File: src/rtl/md_unit.sv
// Iterative multiply/divide unit holding the architectural HI/LO pair.
// mult/multu completes after MUL_LAT cycles; div/divu is restoring, one quotient bit per cycle.
module md_unit #(
    parameter int MUL_LAT = 5
) (
    input  logic        clk,
    input  logic        reset,
    input  logic        start,
    input  logic [2:0]  md_func,
    input  logic        md_sign,
    input  logic [31:0] src_a,
    input  logic [31:0] src_b,
    input  logic        cancel,
    output logic [31:0] hi,
    output logic [31:0] lo,
    output logic        busy
);
    localparam logic [1:0] S_IDLE = 2'd0;
    localparam logic [1:0] S_MUL  = 2'd1;
    localparam logic [1:0] S_DIV  = 2'd2;

    localparam logic [2:0] F_MTHI = 3'd1;
    localparam logic [2:0] F_MTLO = 3'd2;
    localparam logic [2:0] F_MULT = 3'd3;
    localparam logic [2:0] F_DIV  = 3'd4;

    logic [1:0]  state_q, state_d;
    logic [4:0]  cnt_q, cnt_d;
    logic [31:0] hi_q, hi_d, lo_q, lo_d;
    // opa_q: multiplicand, or dividend magnitude shifting into the quotient
    logic [31:0] opa_q, opa_d, opb_q, opb_d, rem_q, rem_d;
    logic        sgn_q, sgn_d, qneg_q, qneg_d, rneg_q, rneg_d, dz_q, dz_d;

    logic signed [65:0] mul_a, mul_b, prod;
    logic [32:0] rem_sh, diff;
    logic        ge;
    logic [31:0] rem_nx, quo_nx, q_fin, r_fin;
    logic        a_neg, b_neg;
    logic [31:0] mag_a, mag_b;

    always_comb begin
        mul_a  = {{34{sgn_q & opa_q[31]}}, opa_q};
        mul_b  = {{34{sgn_q & opb_q[31]}}, opb_q};
        prod   = mul_a * mul_b;
        rem_sh = {rem_q, opa_q[31]};
        diff   = rem_sh - {1'b0, opb_q};
        ge     = ~diff[32];
        rem_nx = ge ? diff[31:0] : rem_sh[31:0];
        quo_nx = {opa_q[30:0], ge};
        q_fin  = qneg_q ? (32'd0 - quo_nx) : quo_nx;
        r_fin  = rneg_q ? (32'd0 - rem_nx) : rem_nx;
        a_neg  = md_sign & src_a[31];
        b_neg  = md_sign & src_b[31];
        mag_a  = a_neg ? (32'd0 - src_a) : src_a;
        mag_b  = b_neg ? (32'd0 - src_b) : src_b;
    end

    always_comb begin
        state_d = state_q;
        cnt_d   = cnt_q;
        hi_d    = hi_q;
        lo_d    = lo_q;
        opa_d   = opa_q;
        opb_d   = opb_q;
        rem_d   = rem_q;
        sgn_d   = sgn_q;
        qneg_d  = qneg_q;
        rneg_d  = rneg_q;
        dz_d    = dz_q;
        case (state_q)
            S_IDLE: begin
                if (start && !cancel) begin
                    case (md_func)
                        F_MTHI: hi_d = src_a;
                        F_MTLO: lo_d = src_a;
                        F_MULT: begin
                            state_d = S_MUL;
                            cnt_d   = 5'(MUL_LAT - 1);
                            opa_d   = src_a;
                            opb_d   = src_b;
                            sgn_d   = md_sign;
                        end
                        F_DIV: begin
                            state_d = S_DIV;
                            cnt_d   = 5'd31;
                            opa_d   = mag_a;
                            opb_d   = mag_b;
                            rem_d   = 32'd0;
                            qneg_d  = a_neg ^ b_neg;
                            rneg_d  = a_neg;
                            dz_d    = (src_b == 32'd0);
                        end
                        default: ;
                    endcase
                end
            end
            S_MUL: begin
                if (cancel) begin
                    state_d = S_IDLE;
                    cnt_d   = 5'd0;
                end else if (cnt_q == 5'd0) begin
                    state_d = S_IDLE;
                    hi_d    = prod[63:32];
                    lo_d    = prod[31:0];
                end else begin
                    cnt_d = cnt_q - 5'd1;
                end
            end
            S_DIV: begin
                if (cancel) begin
                    state_d = S_IDLE;
                    cnt_d   = 5'd0;
                end else begin
                    opa_d = quo_nx;
                    rem_d = rem_nx;
                    if (cnt_q == 5'd0) begin
                        state_d = S_IDLE;
                        // divide by zero burns the full latency but never writes HI/LO
                        if (!dz_q) begin
                            hi_d = r_fin;
                            lo_d = q_fin;
                        end
                    end else begin
                        cnt_d = cnt_q - 5'd1;
                    end
                end
            end
            default: begin
                state_d = S_IDLE;
                cnt_d   = 5'd0;
            end
        endcase
    end

    always_ff @(posedge clk or negedge reset) begin
        if (!reset) begin
            state_q <= S_IDLE;
            cnt_q   <= 5'd0;
            hi_q    <= 32'd0;
            lo_q    <= 32'd0;
            opa_q   <= 32'd0;
            opb_q   <= 32'd0;
            rem_q   <= 32'd0;
            sgn_q   <= 1'b0;
            qneg_q  <= 1'b0;
            rneg_q  <= 1'b0;
            dz_q    <= 1'b0;
        end else begin
            state_q <= state_d;
            cnt_q   <= cnt_d;
            hi_q    <= hi_d;
            lo_q    <= lo_d;
            opa_q   <= opa_d;
            opb_q   <= opb_d;
            rem_q   <= rem_d;
            sgn_q   <= sgn_d;
            qneg_q  <= qneg_d;
            rneg_q  <= rneg_d;
            dz_q    <= dz_d;
        end
    end

    assign hi   = hi_q;
    assign lo   = lo_q;
    assign busy = (state_q != S_IDLE);
endmodule

File: config.mk
export PLATFORM = ihp-sg13g2
export DESIGN_NAME = md_unit
export DESIGN_NICKNAME = d
export VERILOG_FILES = /design/src/rtl/md_unit.sv
export SDC_FILE = /design/constraint.sdc
export NUM_CORES = 2
export LEC_CHECK = 0
export ABC_AREA = 1
export BUFFER_PORTS_ARGS = -buffer_cell sg13g2_buf_2
export CAP_MARGIN = 30
export CORE_MARGIN = 24
export CORE_UTILIZATION = 45
export DETAILED_ROUTE_END_ITERATION = 8
export PLACE_DENSITY = 0.72
export SLEW_MARGIN = 10
export SYNTH_ARGS = -nofsm -noshare
export SYNTH_HDL_FRONTEND = slang
export SYNTH_SLANG_ARGS = --single-unit
File: constraint.sdc
create_clock -name clk -period 4.6 [get_ports clk]
set_input_delay 0.23 -clock clk [delete_from_list [all_inputs] [get_ports clk]]
set_output_delay 0.23 -clock clk [all_outputs]
set_load 0.05 [all_outputs]
; ---- Word level (Yosys, flattened, before mapping)
; Index checks and enable logic that the tools add are counted.
[classes]
add_sub_neg = 6
n_eq_ne = 18
n_mux = 40
multipliers = 1
n_reduce_logical = 19
bitwise_logic = 6
[ops]
columns = op, count
row1 = 2-to-1 mux 32 bit, 24
row2 = case mux 32 bit (2 select lines), 4
row3 = case mux 32 bit (3 select lines), 2
row4 = "subtractor 1 x 32 -> 32 bit, first input constant", 4
row5 = multiplier 33 x 33 -> 64 bit, 1
row6 = subtractor 33 x 32 -> 33 bit, 1
row7 = zero test 32 bit, 1
row8 = case mux 5 bit (2 select lines), 2
row9 = AND reduction 8 bit, 2
row10 = 2-to-1 mux 5 bit, 3
row11 = AND reduction 3 bit, 5
row12 = "inequality test 2 bit, second input constant", 6
row13 = case mux 2 bit (2 select lines), 2
row14 = AND reduction 4 bit, 2
row15 = "== test 3 x 2 -> 1 bit, second input constant", 2
row16 = 2-to-1 mux 2 bit, 3
row17 = "inequality test 2 x 1 -> 1 bit, second input constant", 3
row18 = "inequality test 3 x 1 -> 1 bit, second input constant", 2
row19 = nonzero test 2 bit, 3
row20 = zero test 5 bit, 1
row21 = "subtractor 5 x 1 -> 5 bit, second input constant", 1
row22 = AND 1 bit, 4
row23 = "== test 3 x 1 -> 1 bit, second input constant", 1
row24 = "== test 3 bit, second input constant", 1
row25 = other kinds (10), 10
[word_totals]
register_bits = 171
in_bits = 72
out_inout_bits = 65
elab_cells = 101

; ---- Logic depth before layout (Yosys ltp)
[depth]
word_depth = 8
mapped_depth = 79
mapped_depth_nobuf = 75

; ---- Least setup slack after synthesis
; OpenSTA, ideal clock, no wires.
[synth_timing]
kind = register to register
startpoint = register opb_q[1]
endpoint = register hi_q[31] (netlist: hi[31])
t_arrival_ps = 4607
n_path_buf = 8
period_less_slack_ps = 4728
setup_ps = 122
stages_incl_launch_ff = 63
path_slack_ps = -128
required_time_ps = 4478
cell_sequence = dfrbpq_1 buf_16 buf_16 xor2_1 inv_1 a21oi_2 nand2_1 nand3_1 nand2_2 o21ai_1 o21ai_1 o21ai_1 inv_2 a21oi_1 inv_2 nand2_2 nor2_2 nand2_2 (+27 left out) nand4_1 buf_4 nor3_2 nand4_1 buf_4 nor3_2 nand4_1 buf_4 nor3_2 nand4_1 nor3_1 buf_8 nand2_2 nand2_2 nand2_1 nand2_1 nor2b_1 a21oi_2
[synth_between]
elab_chain_cells = 8
elab_cells_between_ends = 11
classes_between = add/sub: 2 / mul: 1 / mux: 8
[synth_rtl]
columns = element, line_no
row1 = "start, declared", 31  ; logic [31:0] opa_q, opa_d, opb_q, opb_d, rem_q, rem_d;
row2 = "start signal, assigned", 154  ; opb_q <= opb_d;
row3 = subtractor 33 x 32 -> 33 bit, 46  ; diff = rem_sh - {1'b0, opb_q};
row4 = 2-to-1 mux 32 bit, 48  ; rem_nx = ge ? diff[31:0] : rem_sh[31:0];
row5 = subtractor 1 x 32 -> 32 bit, 51  ; r_fin = rneg_q ? (32'd0 - rem_nx) : rem_nx;
row6 = 2-to-1 mux 32 bit, 51
row7 = 2-to-1 mux 32 bit, 119  ; if (!dz_q) begin
row8 = 2-to-1 mux 32 bit, 116  ; if (cnt_q == 5'd0) begin
row9 = 2-to-1 mux 32 bit, 110  ; if (cancel) begin
row10 = case mux 32 bit (3 select lines) (*), 70  ; case (state_q)
row11 = "end signal, assigned", 151  ; hi_q <= hi_d;
row12 = "end, declared", 29  ; logic [31:0] hi_q, hi_d, lo_q, lo_d;
; Mark *: on every way between the ends. The rest lies on a longest branch, timed or not. The select of a mux whose other input is x is not followed.
; A chain may end at the register's enable or synchronous reset.

; ---- Worst setup path in the final report
[layout_timing]
startpoint = register opb_q[1]
endpoint = register hi_q[27] (netlist: hi[27])
; The elaborated chain is that of the path after synthesis.

==> impl_metrics.env <==
export IMPL_place_congestion=0.598
export IMPL_holdBufCountCts=0
export IMPL_top_layer="Metal5"
export IMPL_setup_violations_final=61
export IMPL_tapCellCount=0
export IMPL_finalSetupTns_ps=-55470
export IMPL_dp_cells=13400
export IMPL_rows=125
export IMPL_skew_ps=18.8
export IMPL_setup_ws_ps=-1490
export IMPL_die_w_um=526
export IMPL_max_cap_viol_count=0
export IMPL_start_util=0.455
export IMPL_ant_nets=0
export IMPL_ys_ff_latch=171
export IMPL_syn_num_nets=9848
export IMPL_worstPathRequired_ps=4790
export IMPL_slowest_delay_ps=220
export IMPL_clk_pin_slew_worst_paths_ps=20
export IMPL_cts_made_buffers=49
export IMPL_grt_max_degree=17
export IMPL_metal2Wirelength_um=150000
export IMPL_drtIter0Drc=6983
export IMPL_final_core_util=0.614
export IMPL_cts_tree="done"
export IMPL_period_share=1.32
export IMPL_crit_path_end_kind="flop"
export IMPL_dr_wl_metal4_um=55000
export IMPL_whs_endpoint="qneg_q"
export IMPL_drv_fanout=3
export IMPL_cts_sinks=171
export IMPL_hold_viol=0
export IMPL_critical_path_class="flop to flop"
export IMPL_syn_area_sq_mm=0.103
export IMPL_min_period_ps=6090
export IMPL_port_buffers=136
export IMPL_clock_path_buffers=3
export IMPL_dieArea_sq_mm=0.276
export IMPL_ys_seq_area_frac=0.0816
export IMPL_r2r_slack_ps=-1490
export IMPL_drt_pass1_iter_count=7
export IMPL_synth_distinct_cells=39
export IMPL_io_pins=137
export IMPL_nets=14100
export IMPL_syn_inst=9776
export IMPL_worst_r2r_endpoint="hi[27]"
export IMPL_fmax_ghz=0.164
export IMPL_worst_slew_pin_slew_ps=618
export IMPL_syn_avg_cell_area_sq_um=10.5
export IMPL_clockRootBuffer="buf_16"
export IMPL_dp_hpwl_um=271000
export IMPL_violations="max-fanout violations, negative setup slack"
export IMPL_slew_limit_headroom=0.754
export IMPL_cts_htree_levels=5
export IMPL_clkLatencyLatePin_ps=310
export IMPL_status="complete, but fails checks"
export IMPL_setup_worst_path_start_class="flop"
export IMPL_drive_gt1_frac=0.0852
export IMPL_crit_arrival_ps=6280
export IMPL_die_y_um=526
export IMPL_worstRegToRegCells=60
export IMPL_drcViolationCount=0
export IMPL_crit_path_top_delay_cell="dfrbpq_2"
export IMPL_r2r_start="opb_q[1]"
export IMPL_routed_via_density=5.73
export IMPL_wirelength_um=337000
export IMPL_track_usage=0.148
export IMPL_dr_wl_metal3_um=130000
export IMPL_syn2layout_area_growth_pct=34.8
export IMPL_instances_no_fill=14000
export IMPL_fp_coreArea_sq_mm=0.226
export IMPL_worst_path_most_repeated_cell="buf_1"
export IMPL_maxSlewViolCount=0
export IMPL_antenna_found_initial=2
export IMPL_min_from="md_sign"
export IMPL_yosysWarnings=1
export IMPL_worstHoldPathCells=3
export IMPL_grt_pass1_vias=72900
export IMPL_grt_first_pass_wirelength_um=497000
export IMPL_grt_setup_unrepaired="true"
export IMPL_vias=80300
export IMPL_hold_path_class="input port to flop"
export IMPL_wire_per_inst_um=24.1
export IMPL_cp_max_fo=4
export IMPL_grt_ovfl_total=0
export IMPL_fillers=12100
-- cells in the mapped netlist (all sizes together) --
master,instances,share of area
or2,22,0.0020
nor3,80,0.0076
dfrbpq,171,0.082
nand3,281,0.025
mux2,1,0.00018
xnor2,872,0.12
nor4,23,0.0024
buf,532,0.063
a21o,298,0.037
nor2b,182,0.016
nor2,911,0.065
a22oi,118,0.012
and3,9,0.0011
o21ai,459,0.041
or3,1,0.00012
nand2b,335,0.030
inv,1031,0.056
nand2,1978,0.15
a221oi,15,0.0021
a21oi,765,0.069
xor2,1262,0.18
nand4,47,0.0050
nand3b,23,0.0028
and2,360,0.032
-- worst max-delay path, delay by kind of cell (launching register included) --
family                    cells  cell delay (ps)
xor gates and xnor gates      2              260
and+or+nand+nor              15             1760
AOI/OAI and AO/OA             5              510
DFF                           1              220
buffers and inverters        38             3210
-- logic make-up after synthesis --
family	Yosys count	synth area share
xor gates and xnor gates	2134	0.302
muxes	1	0.000177
and+or+nand+nor	4252	0.337
AOI/OAI and AO/OA	1655	0.161
buffers and inverters	1563	0.119
DFF	171	0.0816
-- routing by layer --
metal | vias to the layer above | GRT usage
Metal3 | 6135 | 0.211
Metal1 | 39000 | -
Metal4 | 374 | 0.0417
Metal5 | - | 0.000992
Metal2 | 34800 | 0.357
-- area by class of cell --
class	instances	area [sq um]	share of cell area
timing repair buffer	4702	38900	0.281
antenna	10	54.4	0.000393
clock inverter	11	59.9	0.000432
sequential	171	8420	0.0608
inverter	1031	5730	0.0414
clock buffer	51	2240	0.0162
multi-input combinational	8042	83100	0.600
-- how the worst max path moves through the flow --
stage / startpoint / end / slack [ps] / cells after the start
5_1_grt: opa_q[31] / hi[27] / -1630 / 65
6_report: opb_q[1] / hi[27] / -1490 / 60
3_5_place_dp: opb_q[7] / hi[29] / -820 / 58
4_1_cts: opa_q[31] / hi[27] / -580 / 58
2_1_floorplan: opb_q[1] / hi[31] / -30 / 62
3_3_place_gp: sgn_q / hi[28] / -560 / 49
-- state kept, by name, indices dropped and copies added, names as in the netlist --
name / flops
rem_q: 32
state_q: 2
qneg_q: 1
lo: 32
opa_q: 32
rneg_q: 1
opb_q: 32
cnt_q: 5
dz_q: 1
sgn_q: 1
hi: 32
-- cells in the final DEF, fill, tap and decap left out, types with 56 or more instances in the layout --
| cell | Yosys | routed |
|---|---|---|
| buf_1 | 242 | 4099 |
| nand2_1 | 1763 | 1705 |
| xor2_1 | 1262 | 1262 |
| inv_1 | 1006 | 1008 |
| xnor2_1 | 872 | 872 |
| nor2_1 | 885 | 855 |
| a21oi_1 | 745 | 692 |
| o21ai_1 | 459 | 459 |
| and2_1 | 360 | 360 |
| buf_2 | 160 | 359 |
| nand2b_1 | 318 | 317 |
| a21o_1 | 298 | 298 |
| nand3_1 | 281 | 281 |
| nand2_2 | 215 | 273 |
| nor2b_1 | 180 | 174 |
| buf_8 | 46 | 165 |
| dfrbpq_1 | 171 | 150 |
| a22oi_1 | 118 | 118 |
| buf_16 | 32 | 75 |
| a21oi_2 | 20 | 73 |
| nor2_2 | 26 | 56 |
-- stage by stage --
stage,hold WS (ps),worst slack (ps),instance area [sq um]
final,114,-1490,138000
after global routing,59.1,-1630,138000
after CTS,86.2,-579,137000
after detailed placement,280,-817,131000
after global placement,277,-565,131000
after floorplan,268,-27.0,103000
-- repair_timing --
item	in CTS	in global routing
setup buffers	464	220
setup endpoints to repair	44	71
pin swaps	156	193
gates resized for setup	119	179
Power is left out: the tool's default activity adds up to more than one toggle a clock period on the data nets, which glitch-free logic cannot reach.
